[config.mk]
export PLATFORM = ihp-sg13g2
export DESIGN_NAME = video_signal_monitor
export DESIGN_NICKNAME = d
export VERILOG_FILES = /design/src/rtl/video_std_pkg.sv /design/src/rtl/toggle_sync.sv /design/src/rtl/video_signal_monitor.sv
export SDC_FILE = /design/constraint.sdc
export NUM_CORES = 1
export LEC_CHECK = 0
export BUFFER_PORTS_ARGS = -buffer_cell sg13g2_buf_2
export CAP_MARGIN = 5
export CORE_MARGIN = 20
export CORE_UTILIZATION = 56
export CTS_CLUSTER_DIAMETER = 150
export DETAILED_ROUTE_END_ITERATION = 10
export PLACE_DENSITY_LB_ADDON = 0.2
export SETUP_SLACK_MARGIN = 0.05
export SLEW_MARGIN = 20
export SYNTH_ARGS = -nofsm -noshare
export SYNTH_HDL_FRONTEND = slang
export SYNTH_SLANG_ARGS = --single-unit
export TNS_END_PERCENT = 1
[constraint.sdc]
create_clock -name sys_clk -period 5.3 [get_ports sys_clk]
set_input_delay 1.06 -clock sys_clk [delete_from_list [all_inputs] [get_ports sys_clk]]
set_output_delay 1.06 -clock sys_clk [all_outputs]
set_load 0.05 [all_outputs]
[src/rtl/video_std_pkg.sv]
// Shared types and default timing windows for the composite-video monitor.
// Contents:
//   video_std_t     - detected standard reported on std_out
//   monitor_state_t - lock state machine states
//   DEF_*           - default field-period windows in 50 MHz sys_clk cycles
//   classify_field  - maps a measured field period onto a standard
package video_std_pkg;

    typedef enum logic [1:0] {
        STD_NONE = 2'd0,
        STD_NTSC = 2'd1,
        STD_PAL  = 2'd2
    } video_std_t;

    typedef enum logic [1:0] {
        NO_SIGNAL,
        ACQUIRE,
        LOCKED
    } monitor_state_t;

    localparam int unsigned DEF_NTSC_MIN    = 820_000;
    localparam int unsigned DEF_NTSC_MAX    = 850_000;
    localparam int unsigned DEF_PAL_MIN     = 985_000;
    localparam int unsigned DEF_PAL_MAX     = 1_015_000;
    localparam int unsigned DEF_LOCK_FIELDS = 4;
    localparam int unsigned DEF_MISS_LIMIT  = 2;
    localparam int unsigned DEF_TIMEOUT     = 2_000_000;

    // Window bounds are inclusive; anything outside both windows is STD_NONE (a bad field).
    function automatic video_std_t classify_field(
        input logic [20:0] period,
        input logic [20:0] ntsc_min,
        input logic [20:0] ntsc_max,
        input logic [20:0] pal_min,
        input logic [20:0] pal_max
    );
        if (period >= ntsc_min && period <= ntsc_max) begin
            return STD_NTSC;
        end
        if (period >= pal_min && period <= pal_max) begin
            return STD_PAL;
        end
        return STD_NONE;
    endfunction

endpackage

[src/rtl/toggle_sync.sv]
// Carries a toggle-encoded event from the clk_pixel domain into sys_clk.
// Ports:
//   sys_clk   in  system clock
//   sys_rst   in  asynchronous active-high reset
//   toggle_in in  level that flips once per source event
//   pulse     out one-cycle pulse per flip, 3 sys_clk after the flip
module toggle_sync (
    input  logic sys_clk,
    input  logic sys_rst,
    input  logic toggle_in,
    output logic pulse
);

    logic sync1;
    logic sync2;
    logic edge_q;

    // sync1/sync2 resolve metastability, edge_q holds the previous settled level;
    // the xor of the last two is registered so the event leaves on a flop.
    always_ff @(posedge sys_clk or posedge sys_rst) begin
        if (sys_rst) begin
            sync1  <= 1'b0;
            sync2  <= 1'b0;
            edge_q <= 1'b0;
            pulse  <= 1'b0;
        end else begin
            sync1  <= toggle_in;
            sync2  <= sync1;
            edge_q <= sync2;
            pulse  <= sync2 ^ edge_q;
        end
    end

endmodule

[src/rtl/video_signal_monitor.sv]
// Measures composite-video field timing and reports lock and NTSC/PAL standard.
// Ports:
//   sys_clk      in   50 MHz system clock
//   sys_rst      in   asynchronous active-high reset
//   hsync_toggle in   flips once per h sync pulse (clk_pixel domain)
//   vsync_toggle in   flips once per v sync pulse (clk_pixel domain)
//   video_locked out  stable standard detected
//   std_out      out  video_std_t of the locked standard, STD_NONE otherwise
//   field_period out  last measured field period in sys_clk cycles (saturating)
//   line_count   out  h events in the last field (saturating at 1023)
//   status_valid out  one-cycle pulse when field_period/line_count update
module video_signal_monitor
    import video_std_pkg::*;
#(
    parameter int unsigned NTSC_MIN    = DEF_NTSC_MIN,
    parameter int unsigned NTSC_MAX    = DEF_NTSC_MAX,
    parameter int unsigned PAL_MIN     = DEF_PAL_MIN,
    parameter int unsigned PAL_MAX     = DEF_PAL_MAX,
    parameter int unsigned LOCK_FIELDS = DEF_LOCK_FIELDS,
    parameter int unsigned MISS_LIMIT  = DEF_MISS_LIMIT,
    parameter int unsigned TIMEOUT     = DEF_TIMEOUT
) (
    input  logic        sys_clk,
    input  logic        sys_rst,
    input  logic        hsync_toggle,
    input  logic        vsync_toggle,
    output logic        video_locked,
    output logic [1:0]  std_out,
    output logic [20:0] field_period,
    output logic [9:0]  line_count,
    output logic        status_valid
);

    localparam logic [20:0] NTSC_MIN_P = 21'(NTSC_MIN);
    localparam logic [20:0] NTSC_MAX_P = 21'(NTSC_MAX);
    localparam logic [20:0] PAL_MIN_P  = 21'(PAL_MIN);
    localparam logic [20:0] PAL_MAX_P  = 21'(PAL_MAX);
    localparam logic [20:0] TIMEOUT_P  = 21'(TIMEOUT);
    localparam logic [7:0]  LOCK_P     = 8'(LOCK_FIELDS);
    localparam logic [7:0]  MISS_P     = 8'(MISS_LIMIT);

    logic h_ev;
    logic v_ev;

    toggle_sync u_h_sync (
        .sys_clk   (sys_clk),
        .sys_rst   (sys_rst),
        .toggle_in (hsync_toggle),
        .pulse     (h_ev)
    );

    toggle_sync u_v_sync (
        .sys_clk   (sys_clk),
        .sys_rst   (sys_rst),
        .toggle_in (vsync_toggle),
        .pulse     (v_ev)
    );

    monitor_state_t state_q, state_d;
    video_std_t     cand_q, cand_d;
    video_std_t     std_q, std_d;
    logic [7:0]     match_q, match_d;
    logic [7:0]     miss_q, miss_d;
    logic           locked_q, locked_d;
    logic [20:0]    period_cnt_q, period_cnt_d;
    logic [9:0]     line_cnt_q, line_cnt_d;
    logic [20:0]    field_period_q, field_period_d;
    logic [9:0]     line_count_q, line_count_d;
    logic           valid_q, valid_d;

    video_std_t     cls;
    logic [9:0]     h_sum;
    logic [7:0]     match_inc;
    logic [7:0]     miss_inc;
    logic           timeout;

    always_ff @(posedge sys_clk or posedge sys_rst) begin
        if (sys_rst) begin
            state_q        <= NO_SIGNAL;
            cand_q         <= STD_NONE;
            std_q          <= STD_NONE;
            match_q        <= '0;
            miss_q         <= '0;
            locked_q       <= 1'b0;
            period_cnt_q   <= '0;
            line_cnt_q     <= '0;
            field_period_q <= '0;
            line_count_q   <= '0;
            valid_q        <= 1'b0;
        end else begin
            state_q        <= state_d;
            cand_q         <= cand_d;
            std_q          <= std_d;
            match_q        <= match_d;
            miss_q         <= miss_d;
            locked_q       <= locked_d;
            period_cnt_q   <= period_cnt_d;
            line_cnt_q     <= line_cnt_d;
            field_period_q <= field_period_d;
            line_count_q   <= line_count_d;
            valid_q        <= valid_d;
        end
    end

    always_comb begin
        state_d        = state_q;
        cand_d         = cand_q;
        std_d          = std_q;
        match_d        = match_q;
        miss_d         = miss_q;
        locked_d       = locked_q;
        field_period_d = field_period_q;
        line_count_d   = line_count_q;
        valid_d        = 1'b0;

        period_cnt_d = (period_cnt_q == '1) ? period_cnt_q : period_cnt_q + 21'd1;
        // An h event coinciding with the v event belongs to the field that is ending.
        h_sum        = (h_ev && line_cnt_q != '1) ? line_cnt_q + 10'd1 : line_cnt_q;
        line_cnt_d   = h_sum;

        cls       = classify_field(period_cnt_q, NTSC_MIN_P, NTSC_MAX_P, PAL_MIN_P, PAL_MAX_P);
        match_inc = (cls == cand_q) ? match_q + 8'd1 : 8'd1;
        miss_inc  = miss_q + 8'd1;
        timeout   = (period_cnt_q >= TIMEOUT_P);

        if (timeout) begin
            // Counters restart so a fresh v event is not masked by a stale timeout.
            state_d        = NO_SIGNAL;
            cand_d         = STD_NONE;
            std_d          = STD_NONE;
            match_d        = '0;
            miss_d         = '0;
            locked_d       = 1'b0;
            field_period_d = '1;
            line_count_d   = '0;
            period_cnt_d   = '0;
            line_cnt_d     = '0;
        end else if (v_ev) begin
            period_cnt_d = 21'd1;
            line_cnt_d   = '0;
            if (state_q != NO_SIGNAL) begin
                valid_d        = 1'b1;
                field_period_d = period_cnt_q;
                line_count_d   = h_sum;
            end
            case (state_q)
                NO_SIGNAL: begin
                    state_d = ACQUIRE;
                    cand_d  = STD_NONE;
                    match_d = '0;
                    miss_d  = '0;
                end
                ACQUIRE: begin
                    if (cls == STD_NONE) begin
                        cand_d  = STD_NONE;
                        match_d = '0;
                    end else begin
                        cand_d  = cls;
                        match_d = match_inc;
                        if (match_inc >= LOCK_P) begin
                            state_d  = LOCKED;
                            locked_d = 1'b1;
                            std_d    = cls;
                            miss_d   = '0;
                        end
                    end
                end
                LOCKED: begin
                    if (cls == std_q) begin
                        miss_d = '0;
                    end else if (miss_inc >= MISS_P) begin
                        state_d  = ACQUIRE;
                        locked_d = 1'b0;
                        std_d    = STD_NONE;
                        cand_d   = STD_NONE;
                        match_d  = '0;
                        miss_d   = '0;
                    end else begin
                        miss_d = miss_inc;
                    end
                end
                default: begin
                    state_d = NO_SIGNAL;
                end
            endcase
        end
    end

    assign video_locked = locked_q;
    assign std_out      = std_q;
    assign field_period = field_period_q;
    assign line_count   = line_count_q;
    assign status_valid = valid_q;

endmodule

[ihp-sg13g2_excerpts/config.mk]
# From ihp-sg13g2/config.mk (excerpt)
# The design's config.mk overrides what is set with ?=.
export DONT_USE_CELLS += \
sg13g2_lgcp_1 \
sg13g2_sighold \
sg13g2_slgcp_1 \
sg13g2_dfrbp_2
export MIN_ROUTING_LAYER    ?= Metal2
export MAX_ROUTING_LAYER    ?= Metal5
[ihp-sg13g2_excerpts/tech.lef]
# From ihp-sg13g2/lef/sg13g2_tech.lef (excerpt)
LAYER Metal2
  TYPE ROUTING ;
  DIRECTION VERTICAL ;
  PITCH 0.48 ;
  WIDTH 0.20 ;
END Metal2
LAYER Metal3
  TYPE ROUTING ;
  DIRECTION HORIZONTAL ;
  PITCH 0.42 ;
  WIDTH 0.20 ;
END Metal3
LAYER Metal4
  TYPE ROUTING ;
  DIRECTION VERTICAL ;
  PITCH 0.48 ;
  WIDTH 0.20 ;
END Metal4
LAYER Metal5
  TYPE ROUTING ;
  DIRECTION HORIZONTAL ;
  PITCH 0.42 ;
  WIDTH 0.20 ;
END Metal5
# From ihp-sg13g2/lef/sg13g2_stdcell.lef (excerpt)
SITE CoreSite
  CLASS CORE ;
  SIZE 0.48 BY 3.78 ;
END CoreSite
[ihp-sg13g2_excerpts/setRC.tcl]
# From ihp-sg13g2/setRC.tcl (excerpt)
# Resistance in kohm and capacitance in pF, per um of wire. Final timing uses extracted values instead.
set_layer_rc -layer Metal2 -resistance 2.53519E-03 -capacitance 1.69121E-04
set_layer_rc -layer Metal3 -resistance 1.54329E-03 -capacitance 1.82832E-04
set_layer_rc -layer Metal4 -resistance 6.31424E-04 -capacitance 1.66454E-04
set_layer_rc -layer Metal5 -resistance 6.84051E-04 -capacitance 8.57431E-05
set_wire_rc -signal -resistance 2.07259E-03 -capacitance 1.73072E-04
set_wire_rc -clock -resistance 2.48603E-03 -capacitance 1.44812E-04
[ihp-sg13g2_excerpts/cells.lib]
/* Excerpt of the cell library that the flow read, with its values unchanged. Cells: for some kinds
   of gate, the type with the most total area after synthesis of run 1. It also covers part of the
   worst setup path after synthesis of run 1. Some of that path's arcs have their delay table, with
   only the index points near the path's slews and loads. Of an arc's conditions, only those that
   set its delay on the path are kept. Everything else is left out. */
/* ihp-sg13g2/lib/sg13g2_stdcell_typ_1p20V_25C.lib */
library (sg13g2_stdcell_typ_1p20V_25C) {
  delay_model : table_lookup;
  capacitive_load_unit (1,pf);
  leakage_power_unit : "1pW";
  time_unit : "1ns";
  voltage_unit : "1V";
  nom_temperature : 25;
  nom_voltage : 1.2;
  operating_conditions (sg13g2_stdcell_typ_1p20V_25C) {
    process : 1;
    temperature : 25;
    voltage : 1.2;
  }
  lu_table_template (TIMING_DELAY_7x7ds1) {
    variable_1 : input_net_transition;
    variable_2 : total_output_net_capacitance;
  }
  cell (sg13g2_a22oi_1) {
    area : 10.8486;
    pin (Y) {
      direction : "output";
      function : "!((A1*A2)+(B1*B2))";
      max_capacitance : 0.3;
      timing () {
        related_pin : "B1";
        timing_sense : negative_unate;
        timing_type : combinational;
        when : "(A1 * !A2)";
        cell_rise (TIMING_DELAY_7x7ds1) {
          index_1 ("0.0966, 0.174, 0.3294");
          index_2 ("0.001, 0.0234, 0.039");
          values ( \
            "0.0875936, 0.225227, 0.315707", \
            "0.108453, 0.259634, 0.350844", \
            "0.1374, 0.321113, 0.41991" \
          );
        }
      }
    }
    pin (A1) {
      direction : "input";
      capacitance : 0.00310361;
    }
    pin (A2) {
      direction : "input";
      capacitance : 0.00309569;
    }
    pin (B1) {
      direction : "input";
      capacitance : 0.00303787;
    }
    pin (B2) {
      direction : "input";
      capacitance : 0.00301539;
    }
  }
  cell (sg13g2_buf_8) {
    area : 23.5872;
    pin (X) {
      direction : "output";
      function : "A";
      max_capacitance : 2.4;
      timing () {
        related_pin : "A";
        timing_sense : positive_unate;
        timing_type : combinational;
        cell_fall (TIMING_DELAY_7x7ds1) {
          index_1 ("0.0186, 0.0966");
          index_2 ("0.001, 0.1872");
          values ( \
            "0.0630408, 0.128584", \
            "0.100198, 0.166951" \
          );
        }
      }
    }
    pin (A) {
      direction : "input";
      capacitance : 0.00856578;
    }
  }
  cell (sg13g2_dfrbpq_1) {
    area : 48.9888;
    cell_leakage_power : 510.516;
    pin (Q) {
      direction : "output";
      function : "IQ";
      max_capacitance : 0.3;
      timing () {
        related_pin : "CLK";
        timing_sense : non_unate;
        timing_type : rising_edge;
        cell_fall (TIMING_DELAY_7x7ds1) {
          index_1 ("0.0186, 0.0966, 0.174");
          index_2 ("0.001, 0.0234");
          values ( \
            "0.154285, 0.209118", \
            "0.191894, 0.246853", \
            "0.217177, 0.272107" \
          );
        }
      }
    }
    pin (CLK) {
      direction : "input";
      capacitance : 0.00276968;
    }
    pin (D) {
      direction : "input";
      capacitance : 0.00141962;
    }
    pin (RESET_B) {
      direction : "input";
      capacitance : 0.00508666;
    }
    ff (IQ,IQN) {
      clear : "RESET_B'";
      clocked_on : "CLK";
      next_state : "D";
    }
  }
  cell (sg13g2_nand2_1) {
    area : 7.2576;
    cell_leakage_power : 81.2456;
    pin (Y) {
      direction : "output";
      function : "!(A*B)";
      max_capacitance : 0.3;
    }
    pin (A) {
      direction : "input";
      capacitance : 0.00288593;
    }
    pin (B) {
      direction : "input";
      capacitance : 0.00297812;
    }
  }
  cell (sg13g2_nand4_1) {
    area : 10.8864;
    pin (Y) {
      direction : "output";
      function : "!(A*B*C*D)";
      max_capacitance : 0.3;
      timing () {
        related_pin : "B";
        timing_sense : negative_unate;
        timing_type : combinational;
        cell_fall (TIMING_DELAY_7x7ds1) {
          index_1 ("0.0186, 0.0966, 0.174");
          index_2 ("0.001, 0.0234, 0.039");
          values ( \
            "0.0712232, 0.249198, 0.371532", \
            "0.0971045, 0.281225, 0.404159", \
            "0.115536, 0.311595, 0.435433" \
          );
        }
      }
    }
    pin (A) {
      direction : "input";
      capacitance : 0.00287103;
    }
    pin (B) {
      direction : "input";
      capacitance : 0.00301034;
    }
    pin (C) {
      direction : "input";
      capacitance : 0.00302907;
    }
    pin (D) {
      direction : "input";
      capacitance : 0.00299934;
    }
  }
  cell (sg13g2_nor2_1) {
    area : 7.2576;
    cell_leakage_power : 82.9235;
    pin (Y) {
      direction : "output";
      function : "!(A+B)";
      max_capacitance : 0.3;
    }
    pin (A) {
      direction : "input";
      capacitance : 0.00304068;
    }
    pin (B) {
      direction : "input";
      capacitance : 0.00291906;
    }
  }
  cell (sg13g2_nor4_1) {
    area : 10.8864;
    pin (Y) {
      direction : "output";
      function : "!(A+B+C+D)";
      max_capacitance : 0.3;
      timing () {
        related_pin : "A";
        timing_sense : negative_unate;
        timing_type : combinational;
        cell_rise (TIMING_DELAY_7x7ds1) {
          index_1 ("0.0186, 0.0966, 0.174");
          index_2 ("0.001, 0.0234, 0.039");
          values ( \
            "0.11587, 0.382602, 0.56597", \
            "0.141161, 0.408673, 0.592505", \
            "0.158012, 0.427982, 0.612178" \
          );
        }
      }
    }
    pin (A) {
      direction : "input";
      capacitance : 0.00298675;
    }
    pin (B) {
      direction : "input";
      capacitance : 0.003003;
    }
    pin (C) {
      direction : "input";
      capacitance : 0.00297233;
    }
    pin (D) {
      direction : "input";
      capacitance : 0.00283259;
    }
  }
  cell (sg13g2_or3_2) {
    area : 14.5152;
    pin (X) {
      direction : "output";
      function : "(A+B+C)";
      max_capacitance : 0.6;
      timing () {
        related_pin : "A";
        timing_sense : positive_unate;
        timing_type : combinational;
        cell_fall (TIMING_DELAY_7x7ds1) {
          index_1 ("0.0186, 0.0966, 0.174");
          index_2 ("0.001, 0.0468, 0.078");
          values ( \
            "0.167108, 0.257825, 0.298744", \
            "0.194383, 0.285691, 0.326609", \
            "0.214708, 0.30635, 0.347315" \
          );
        }
      }
    }
    pin (A) {
      direction : "input";
      capacitance : 0.00258569;
    }
    pin (B) {
      direction : "input";
      capacitance : 0.00252154;
    }
    pin (C) {
      direction : "input";
      capacitance : 0.00239671;
    }
  }
}
Cells and area after synthesis of run 1, for the excerpt's cell types
instances and area
  cell type                      number  area (µm²)
  dfrbpq_1                       87      4,262.0
  nand2_1                        72      522.5
  nor2_1                         46      333.8
  buf_8                          12      283.0
  nand4_1                        15      163.3
  nor4_1                         5       54.4
  a22oi_1                        2       21.7
  or3_2                          1       14.5
  types not in the excerpt (23)  255     2,656.3
  all cells                      495     8,311.7

Worst setup path after synthesis of run 1, arc by arc
OpenSTA, ideal clock, no wires.

start of the path
  path type = register to register
  launch clock arrival = 0.0000 ns

arc by arc
  cell type  pins    edges       input transition (ns)  load capacitance (pF)  arc delay (ns)  arrival at the output (ns)
  dfrbpq_1   CLK->Q  rise->fall  0.0000                 0.0084                 0.1635          0.1635
  buf_8      A->X    fall->fall  0.0358                 0.0222                 0.0787          0.2422
  or3_2      A->X    fall->fall  0.0245                 0.0060                 0.1790          0.4212
  nor4_1     A->Y    fall->rise  0.0457                 0.0031                 0.1499          0.5712
  nand4_1    D->Y    rise->fall  0.1184                 0.0058                 0.1532          0.7244
  a22oi_1    B1->Y   fall->rise  0.1117                 0.0064                 0.1254          0.8498
  buf_4      A->X    rise->rise  0.1047                 0.0358                 0.1446          0.9944
  nand4_1    B->Y    rise->fall  0.0548                 0.0029                 0.0984          1.0928
  nand4_1    D->Y    fall->rise  0.0798                 0.0087                 0.0859          1.1787
  buf_8      A->X    rise->rise  0.0696                 0.0400                 0.0960          1.2746
  mux2_1     S->X    rise->fall  0.0353                 0.0014                 0.1470          1.4217

end of the path
  arrival time = 1.4217 ns
  data required time = 5.1780 ns
  slack = 3.7563 ns

==> reports/qor.txt, run 1 <==
status: finished, violations left
violated checks: max-fanout violations
P&R area growth vs syn: 6.40%
CTS max path bufs: 2
Final WS setup: 3.13 ns
Least-Margin Pin Slew: 0.387 ns
CP max FO: 8
CTS tree: done
chip height: 162 um
PD cells: 184 nW/um2
detailed router's first-iteration violation count: 155
worst-skew pair later-pin latency: 0.34 ns
first-pass iteration count of the detailed router: 4
f_max: 461 MHz
CTS clk-pin slew, worst paths: 0.03 ns
total congestion overflow: 0
Tapcells: 0
ANT cells: 0
share of the synthesized area in the top cell type: 0.513
# fillers: 759
CTS Root Cell: buf_4
required time of the critical path: 5.52 ns
max-fanout violation count: 1
Worst slew margin: 0.845
worst hold stages: 0
LEAKAGE: 377 nW
DP HPWL: 10,200 um
Total Power: 1.62 mW
number of global-route vias before repair: 3,545
IR drop worst, VDD: 0.00284 V
Worst R2R Start: period_cnt_q[0]
# nets final: 556
RSZ-0062 raised after global routing: false
grt Metal4 use: 0
Row Count: 31
I/O pin count: 39
crit path DAT: 2.39 ns
gr usage total: 0.0712
post-route ant nets: 0
Worst setup EP type: register
CP top delay family: simple AND/OR/NAND/NOR gates
Setup crit start kind: register
per-cell routed wire length: 23.9 um
Syn Inst Count: 495
Final period util: 0.409
Slew Limit Fails: 0
final setup vio count: 0
Seq/Total Area, Yosys: 0.513
Crit path buffers/inverters: 2
Avg Cell Area, Syn: 16.8 um2
Mapped Nets: 499
Max-Cap Viols: 0
Worst Hold Path EP: u_h_sync.sync2
routing usage on Metal2: 0.181
core area: 14,200 um2
post-CTS setup buffer count: 0
hold violation count in the final report: 0
Final Skew: 0.00743 ns
start point of the worst hold path: u_h_sync.sync1
CTS buffer count: 17
Crit-path slowest cell: nand4_1
Synth area leader: dfrbpq_1
Final Wtd Congestion: 0.477
Synth area leaders: dfrbpq_1 (51%), nand2_1 (6.3%), nand3_1 (4.4%), nor2_1 (4.0%), o21ai_1 (3.7%)
CTS sink cnt: 87
initial antenna violation count: 0
routed wire length: 13,400 um
die span in x: 162 um
IO Port Bufs: 38
share of layout cells above drive strength 1: 0.106
Ys Warns: 1
Setup TNS: 0 ns
full die area: 26,200 um2
setup slack, reg-to-reg: 3.13 ns
GRT busiest layer: Metal2
Seq cells post-synth: 87
hold crit path type: reg2reg
vias after detailed routing: 3,438
Initial Utilization: 0.584
largest net degree at the start of global routing: 17
worst reg-to-reg path cell count: 9
post-route minimum period: 2.17 ns
H-tree level count: 4
DR vias/cell: 6.15
post-synth cell types: 31
grt Metal3 use: 0.112
Setup WS pre-CTS: 2.83 ns
post_cts resized: 0
first-pass GRT wire length: 21,800 um
Crit Path Class: reg2reg
slowest stage delay, CP: 0.27 ns
cell breakdown of the critical path: or3_2, nor4_1, nand4_1, a22oi_1, buf_1, or4_1, nand4_1, buf_1, mux2_1
DRC violations left: 0
Reg2Reg Capture Point: match_q[0]
Cell Area, Synth: 8310 um2
CTS Hold Bufs: 0
final hold slack: 0.194 ns
==> logic make-up (layout without fill, tap and decap cells) <==
logic type      count (synthesis)  after routing  synth area share
buf+inv                        60            124            0.0786
compound gates                 75             75            0.0919
simple gates                  233            233             0.243
flops                          87             87             0.513
xor+xnor                       31             31            0.0541
mux                             9              9            0.0196
==> per-layer routing <==
metal / wire length (um) / part of all wire
Metal5: 0 / 0
Metal4: 372 / 0.028
Metal3: 5780 / 0.43
Metal2: 7200 / 0.54
==> layout by cell type (no fill, tap or decap), drive strengths merged, types with 6 or more instances in the layout <==
master,instances
xnor2,11
o21ai,34
nand3,40
inv,29
a221oi,6
or2,10
xor2,20
nor3,8
a21o,13
dfrbpq,87
nor2,47
nand2,72
mux2,9
nand4,15
buf,95
a21oi,20
and2,12
==> worst max-delay path by stage <==
stage,slack [ns],cells past startpoint,endpoint,startpoint
after floorplan,2.53,1,cand_q[0],sys_rst
after global placement,2.89,7,field_period[5],sys_rst
after detailed placement,2.83,7,field_period[7],sys_rst
after CTS,3.17,7,field_period[8],sys_rst
after global routing,3.01,9,match_q[0],period_cnt_q[0]
final,3.13,9,match_q[0],period_cnt_q[0]
==> worst register-to-register path, stage delays in order (launching register included) <==
cell and delay [ns]:
dfrbpq_1 0.24, or3_2 0.21, nor4_1 0.16, nand4_1 0.17, a22oi_1 0.26, buf_1 0.21
or4_1 0.13, nand4_1 0.27, buf_1 0.23, mux2_1 0.16
==> sequential cells by signal, indices dropped and copies added (netlist names) <==
| name | cells |
|---|---|
| u_h_sync.sync2 | 1 |
| line_count | 10 |
| video_locked | 1 |
| u_h_sync.sync1 | 1 |
| period_cnt_q | 21 |
| match_q | 8 |
| state_q | 2 |
| u_v_sync.sync2 | 1 |
| u_v_sync.sync1 | 1 |
| u_h_sync.edge_q | 1 |
| std_out | 2 |
| u_v_sync.edge_q | 1 |
| u_v_sync.pulse | 1 |
| cand_q | 2 |
| status_valid | 1 |
| line_cnt_q | 10 |
| field_period | 21 |
| miss_q | 1 |
| u_h_sync.pulse | 1 |
==> final cells by class <==
| type | instances | area [um2] | share of cell area |
|---|---|---|---|
| clock buffer | 17 | 392 | 0.0443 |
| clock inverter | 9 | 49.0 | 0.00554 |
| inverter | 20 | 109 | 0.0123 |
| multi-input combinational | 348 | 3400 | 0.384 |
| sequential | 87 | 4260 | 0.482 |
| timing repair buffer | 78 | 635 | 0.0718 |
==> per-stage QoR <==
stage / cells / util / cell area (um2)
after floorplan: 495 / - / 8310
after global placement: 533 / 0.590 / 8400
after detailed placement: 533 / 0.590 / 8400
after CTS: 559 / 0.621 / 8840
after global routing: 559 / 0.621 / 8840
final: 559 / 0.621 / 8840
==> synthesized netlist by cell type <==
master and count:
a21oi_1 20, o21ai_1 34, dfrbpq_1 87, xnor2_1 11, nor4_1 5, or2_1 10
inv_1 20, a221oi_1 6, or3_2 1, buf_1 20, a22oi_1 2, buf_4 8
and2_1 12, nor3_2 1, a21o_1 13, nor2_2 1, and3_1 5, nor3_1 7
mux2_1 9, nand3_1 40, nand3b_1 3, and4_1 4, nand4_1 15, nand2_1 72
xor2_1 20, buf_8 12, nor2b_1 3, nand2b_1 5, or4_1 2, nor2_1 46
and4_2 1
==> where the power goes <==
part	total [mW]	internal (mW)	switching [mW]
logic	0.219	0.0697	0.149
clock network	0.399	0.233	0.166
registers	1.01	0.972	0.0331
Note: power is estimated with default switching activity, not from simulation.
==> inputs of run 2 (changes only) <==
- clock period: 5.3 -> 2.1 ns (I/O delays scaled with it)
==> run 2 against run 1 <==
The run still ends with max-fanout violations unresolved; die area did not move; utilization rose by 0.27 points; via count rose by 5.4%; clock skew fell by 0.0013 ns; flip-flop and latch count did not move; routed wire length rose by 1.0%; hold slack got worse by 0.022 ns; sequential share of layout area fell by 0.21 points; first-iteration DRC count rose by 41%; clock power rose to 2.5 times the previous value; largest power group unchanged.
==> reports/qor.txt, run 2 (synthesis results as in run 1) <==
CP max FO: 7 (-1)
post-CTS setup buffer count: 0 (unchanged)
H-tree level count: 4 (unchanged)
CTS Hold Bufs: 0 (unchanged)
Storage cell area: 4260 um2 (unchanged)
P&R area growth vs syn: 6.85%
f_max: 529 MHz (+15%)
full die area: 26,200 um2 (unchanged)
Final period util: 0.900 (+0.491)
routed wire length: 13,500 um (+1.0%)
IR drop worst, VDD: 0.00729 V (+160%)
Row Count: 31 (unchanged)
# fillers: 731 (-3.7%)
DRC violations left: 0 (unchanged)
worst-skew pair later-pin latency: 0.34 ns (about the same)
Setup crit start kind: register
commonest non-fill, non-tap cell in the layout: dfrbpq_1
Tapcells: 0 (unchanged)
hold crit path type: in2reg
gr usage total: 0.0721 (+0.000910)
Setup TNS: 0 ns (unchanged)
hold violation count in the final report: 0 (unchanged)
Initial Utilization: 0.584 (unchanged)
Final WS setup: 0.209 ns (-2.92 ns)
core area: 14,200 um2 (unchanged)
IO Port Bufs: 38 (unchanged)
final hold slack: 0.172 ns (-0.0220 ns)
max-fanout violation count: 1 (unchanged)
post_cts resized: 0 (unchanged)
CTS clk-pin slew, worst paths: 0.03 ns (about the same)
crit path DAT: 2.09 ns (-0.30 ns)
dpl cells: 537 (+0.75%)
share of layout cells above drive strength 1: 0.106 (+0.000837)
first-pass iteration count of the detailed router: 4 (unchanged)
most frequent cells in the layout: dfrbpq_1 (87), nand2_1 (72), nor2_1 (46), buf_1 (45), nand3_1 (40)
largest net degree at the start of global routing: 17 (unchanged)
chip height: 162 um (unchanged)
setup slack, reg-to-reg: 0.21 ns (-2.92 ns)
CTS buffer count: 17 (unchanged)
post-route insts no fill: 564 (+0.89%)
vias after detailed routing: 3,624 (+5.4%)
DP HPWL: 10,000 um (-1.4%)
Worst setup EP type: register
final setup vio count: 0 (unchanged)
Crit Path Class: reg2reg
Max-Cap Viols: 0 (unchanged)
first-pass GRT wire length: 22,100 um (+1.4%)
die span in x: 162 um (unchanged)
RSZ-0062 raised after global routing: false
CTS max path bufs: 2 (unchanged)
required time of the critical path: 2.30 ns (-3.22 ns)
total congestion overflow: 0 (unchanged)
violated checks: max-fanout violations
DR vias/cell: 6.43 (+4.5%)
PD cells: 461 nW/um2 (+150%)
Least-Margin Pin Slew: 0.362 ns (-0.0253 ns)
detailed router's first-iteration violation count: 219 (+41%)
Setup WS pre-CTS: 0.149 ns (-2.68 ns)
ANT cells: 0 (unchanged)
CTS Root Cell: buf_4
I/O pin count: 39 (unchanged)
Worst slew margin: 0.856 (+0.0101)
# nets final: 561 (+0.90%)
Final Skew: 0.00613 ns (-0.00130 ns)
per-cell routed wire length: 23.9 um (+0.15%)
area of the multi-input gates: 3400 um2 (unchanged)
CTS tree: done
post-route minimum period: 1.89 ns (-0.277 ns)
Slew Limit Fails: 0 (unchanged)
status: finished, violations left
CTS sink cnt: 87 (unchanged)
Final Wtd Congestion: 0.493 (+3.4%)
initial antenna violation count: 0 (unchanged)
post-route ant nets: 0 (unchanged)
number of global-route vias before repair: 3,606 (+1.7%)
LEAKAGE: 379 nW (+0.48%)
[run 2: cell types whose count changed in the layout (fill, tap and decap cells not counted), sizes merged]
cell and change:
buf +5
[run 2: worst paths after layout]
| check | start | end | cells after the start |
|---|---|---|---|
| min in group asynchronous | sys_rst | field_period[8] | 3 |
| hold reg to reg | u_h_sync.sync1 | u_h_sync.sync2 | 0 |
| hold / removal | hsync_toggle | u_h_sync.sync1 | 1 |
| setup / recovery | period_cnt_q[13] | match_q[7] | 9 |
| max in group asynchronous | sys_rst | period_cnt_q[14] | 4 |
| setup reg to reg | period_cnt_q[13] | match_q[7] | 9 |
[run 2: area by class of cell]
class                   instances  area share
multi-input cells             348       0.382
flip-flops and latches         87       0.480
clock inverters                 9     0.00552
inverters                      20      0.0125
repair buffers                 83      0.0756
clock buffers                  17      0.0441
[run 2: layer usage]
| layer | GRT usage | vias up | wire length, um |
|---|---|---|---|
| Metal1 | - | 1869 | - |
| Metal2 | 0.181 | 1670 | 7040 |
| Metal3 | 0.115 | 83 | 6010 |
| Metal4 | 0 | 2 | 422 |
| Metal5 | 0 | - | 28 |
[run 2: metrics by stage]
step	power [mW]	cell area, um2	utilization
global placement	3.11	8430	0.593
global route	4.25	8880	0.624
detailed placement	3.12	8430	0.593
floorplan	2.97	8310	-
CTS	4.12	8870	0.624
finish	4.10	8880	0.624
[run 2: power by group]
group / internal, mW / switching, mW
registers: 2.45 / 0.0843
clock network: 0.587 / 0.416
logic: 0.177 / 0.377
[run 2: worst max-delay path: stages (launching register included)]
cell	delay (ns)
dfrbpq_1	0.24
or4_1	0.27
nor4_1	0.12
a21o_1	0.16
a22oi_1	0.12
buf_1	0.13
nand4_1	0.07
nand4_1	0.31
buf_1	0.23
o21ai_1	0.12
==> inputs of run 3 (changes only) <==
- ABC_AREA: unset -> 1
==> run 3 against run 2 <==
The flow still finishes with violations (max-fanout violations); highest routed layer is now Metal4; via count is 6.8% lower; count of clock-buffer cells in the layout stayed put; fmax is 6.7% higher; area after synthesis is 8.1% lower.
==> reports/qor.txt, run 3 <==
status: finished, violations left
violated checks: max-fanout violations
# fillers: 675 (-7.7%)
final hold slack: 0.173 ns (+0.000973 ns)
most common cell in the netlist: dfrbpq_1
P_sw: 1.29 mW (+47%)
Least-Margin Pin Slew: 0.280 ns (-0.0821 ns)
crit path to: match_q[7]
Synth area leader: dfrbpq_1
ANT cells: 0 (unchanged)
gr usage total: 0.0717 (-0.000451)
DRC violations left: 0 (unchanged)
critical path launch point: period_cnt_q[13]
Mapped Nets: 498 (-0.20%)
Worst R2R Start: period_cnt_q[13]
worst reg-to-reg path cell count: 15 (+6)
Clk network pwr share: 0.209 (-0.036)
PD cells: 560 nW/um2 (+22%)
CTS Hold Bufs: 0 (unchanged)
CTS buffer count: 17 (unchanged)
Final Wtd Congestion: 0.481 (-2.3%)
post-route minimum period: 1.77 ns (-0.118 ns)
CTS tree: done
Worst slew margin: 0.888 (+0.0327)
number of global-route vias before repair: 3,392 (-5.9%)
I/O pin count: 39 (unchanged)
Crit Path Class: reg2reg
Row Count: 30 (-3.2%)
required time of the critical path: 2.30 ns (about the same)
worst-skew pair later-pin latency: 0.33 ns (about the same)
sequential power share: 0.567 (-0.053)
CTS max path bufs: 2 (unchanged)
Crit-path slowest cell: dfrbpq_1
Seq/Total Area, Yosys: 0.558 (+0.0455)
Slew Limit Fails: 0 (unchanged)
setup slack, reg-to-reg: 0.33 ns (+0.12 ns)
IO Port Bufs: 38 (unchanged)
max-fanout violation count: 1 (unchanged)
DP HPWL: 9370 um (-6.7%)
Final Skew: 0.00370 ns (-0.00243 ns)
IR drop worst, VDD: 0.0114 V (+57%)
routed wire length: 12,300 um (-8.6%)
most common flop cell mapped by yosys: dfrbpq_1
commonest non-fill, non-tap cell in the layout: dfrbpq_1
core area: 13,200 um2 (-7.4%)
CTS sink cnt: 87 (unchanged)
final setup vio count: 0 (unchanged)
share of the synthesized area in the top cell type: 0.558 (+0.0455)
first-pass iteration count of the detailed router: 4 (unchanged)
Worst setup EP type: register
die span in x: 157 um (-3.1%)
Setup TNS: 0 ns (unchanged)
Reg2Reg Capture Point: match_q[7]
hold violation count in the final report: 0 (unchanged)
LEAKAGE: 333 nW (-12%)
first-pass GRT wire length: 20,300 um (-8.0%)
most frequent cells in the layout: dfrbpq_1 (87), inv_1 (77), nand2_1 (76), nor2_1 (73), buf_2 (40)
DRT Metal2 WL: 6370 um (-9.5%)
grt Metal4 use: 0.00151 (+0.00151)
Cell Area, Synth: 7630 um2 (-8.1%)
initial antenna violation count: 0 (unchanged)
design area: 8550 um2 (-3.8%)
P&R area growth vs syn: 11.9%
Synth area leaders: dfrbpq_1 (56%), nand2_1 (7.2%), nor2_1 (6.9%), inv_1 (4.9%), nand3_1 (3.1%)
Max-Cap Viols: 0 (unchanged)
Synth top cells by count: dfrbpq_1 (87), nand2_1 (76), nor2_1 (73)
post-route ant nets: 0 (unchanged)
Final period util: 0.844 (-0.0564)
hold crit path type: in2reg
cell breakdown of the critical path: nor2_1, nand2_2, nor2_1, nor2_1, nand3b_1, buf_4, inv_8, buf_1, nor2_2, nor2_2, nand2_2, nor2_2, inv_4, buf_1, o21ai_1
share of layout cells above drive strength 1: 0.147 (+0.0404)
detailed router's first-iteration violation count: 173 (-21%)
full die area: 24,600 um2 (-6.2%)
Ys Warns: 1 (unchanged)
Initial Utilization: 0.580 (-0.00447)
placed instance area: 8090 um2 (-4.1%)
Tapcells: 0 (unchanged)
CTS Root Cell: buf_4
f_max: 564 MHz (+6.7%)
Setup crit start kind: register
largest net degree at the start of global routing: 17 (unchanged)
DR vias/cell: 5.83 (-9.3%)
CP max FO: 8 (+1)
per-cell routed wire length: 21.3 um (-11%)
Metal4 routed WL: 381 um (-9.7%)
# nets final: 576 (+2.7%)
Avg Cell Area, Syn: 15.5 um2 (-8.0%)
H-tree level count: 4 (unchanged)
total congestion overflow: 0 (unchanged)
GRT busiest layer: Metal2
grt Metal3 use: 0.114 (-0.00103)
DR WL Metal3: 5590 um (-7.0%)
Syn Inst Count: 494 (-0.20%)
crit path DAT: 1.98 ns (-0.11 ns)
Total Power: 4.79 mW (+17%)
post-synth cell types: 28 (-9.7%)
RSZ-0062 raised after global routing: false
combinational share of power: 0.224 (+0.089)
slowest stage delay, CP: 0.21 ns (-0.10 ns)
chip height: 157 um (-3.1%)
Sw Ratio: 0.269 (+0.0545)
CTS clk-pin slew, worst paths: 0.03 ns (about the same)
Pint: 3.50 mW (+8.8%)
Seq cells post-synth: 87 (unchanged)
routing usage on Metal2: 0.179 (-0.00233)
vias after detailed routing: 3,376 (-6.8%)
-- run 3: worst min path at each step --
stage | startpoint | slack (ns) | cells after the start | end
3_5_place_dp | u_v_sync.sync1 | 0.19 | 0 | u_v_sync.sync2
4_1_cts | vsync_toggle | 0.16 | 1 | u_v_sync.sync1
6_report | vsync_toggle | 0.17 | 1 | u_v_sync.sync1
3_3_place_gp | u_h_sync.sync1 | 0.18 | 0 | u_h_sync.sync2
5_1_grt | hsync_toggle | 0.15 | 1 | u_h_sync.sync1
2_1_floorplan | u_h_sync.sync1 | 0.18 | 0 | u_h_sync.sync2
-- run 3: repair_timing --
item                                    4_1_cts  5_1_grt
setup buffers                                 0        1
resized for setup                             0        0
endpoints found under the setup margin        0        2
-- run 3: final cells by class --
| cell class | count | area, um2 | share of cell area |
|---|---|---|---|
| clock inverters | 9 | 49.0 | 0.00573 |
| repair buffers | 69 | 581 | 0.0679 |
| clock buffers | 17 | 392 | 0.0459 |
| flip-flops and latches | 87 | 4260 | 0.499 |
| inverters | 75 | 435 | 0.0510 |
| multi-input cells | 322 | 2830 | 0.331 |
-- run 3: critical path: cells and delay by family (launching register included) --
family,cells,cell delay [ns]
flops,1,0.21
simple gates,9,0.85
compound gates,1,0.12
buf+inv,5,0.44
-- run 3: routing by layer --
| layer | share of wire | up-vias |
|---|---|---|
| Metal1 | - | 1806 |
| Metal2 | 0.52 | 1509 |
| Metal3 | 0.45 | 61 |
| Metal4 | 0.031 | 0 |
| Metal5 | 0 | - |
-- run 3: per-stage QoR --
step	util	cells	setup WS [ns]
global placement	0.614	552	0.351
finish	0.649	579	0.328
global route	0.649	579	0.149
detailed placement	0.614	552	0.260
CTS	0.648	578	0.226
floorplan	-	494	0.714
-- run 3: power by group through the flow --
stage / logic [mW] / clock network, mW / registers (mW)
2_1_floorplan: 0.371 / 0 / 3.13
3_3_place_gp: 1.07 / 0 / 2.73
3_5_place_dp: 1.08 / 0 / 2.74
4_1_cts: 1.09 / 1.03 / 2.72
5_1_grt: 1.16 / 1.09 / 2.73
6_report: 1.07 / 1.00 / 2.71
-- run 3: kinds of logic after synthesis --
| logic type | count (synthesis) | synth area share |
|---|---|---|
| flops | 87 | 0.558 |
| buf+inv | 85 | 0.0715 |
| simple gates | 248 | 0.269 |
| compound gates | 61 | 0.0769 |
| xor+xnor | 13 | 0.0247 |
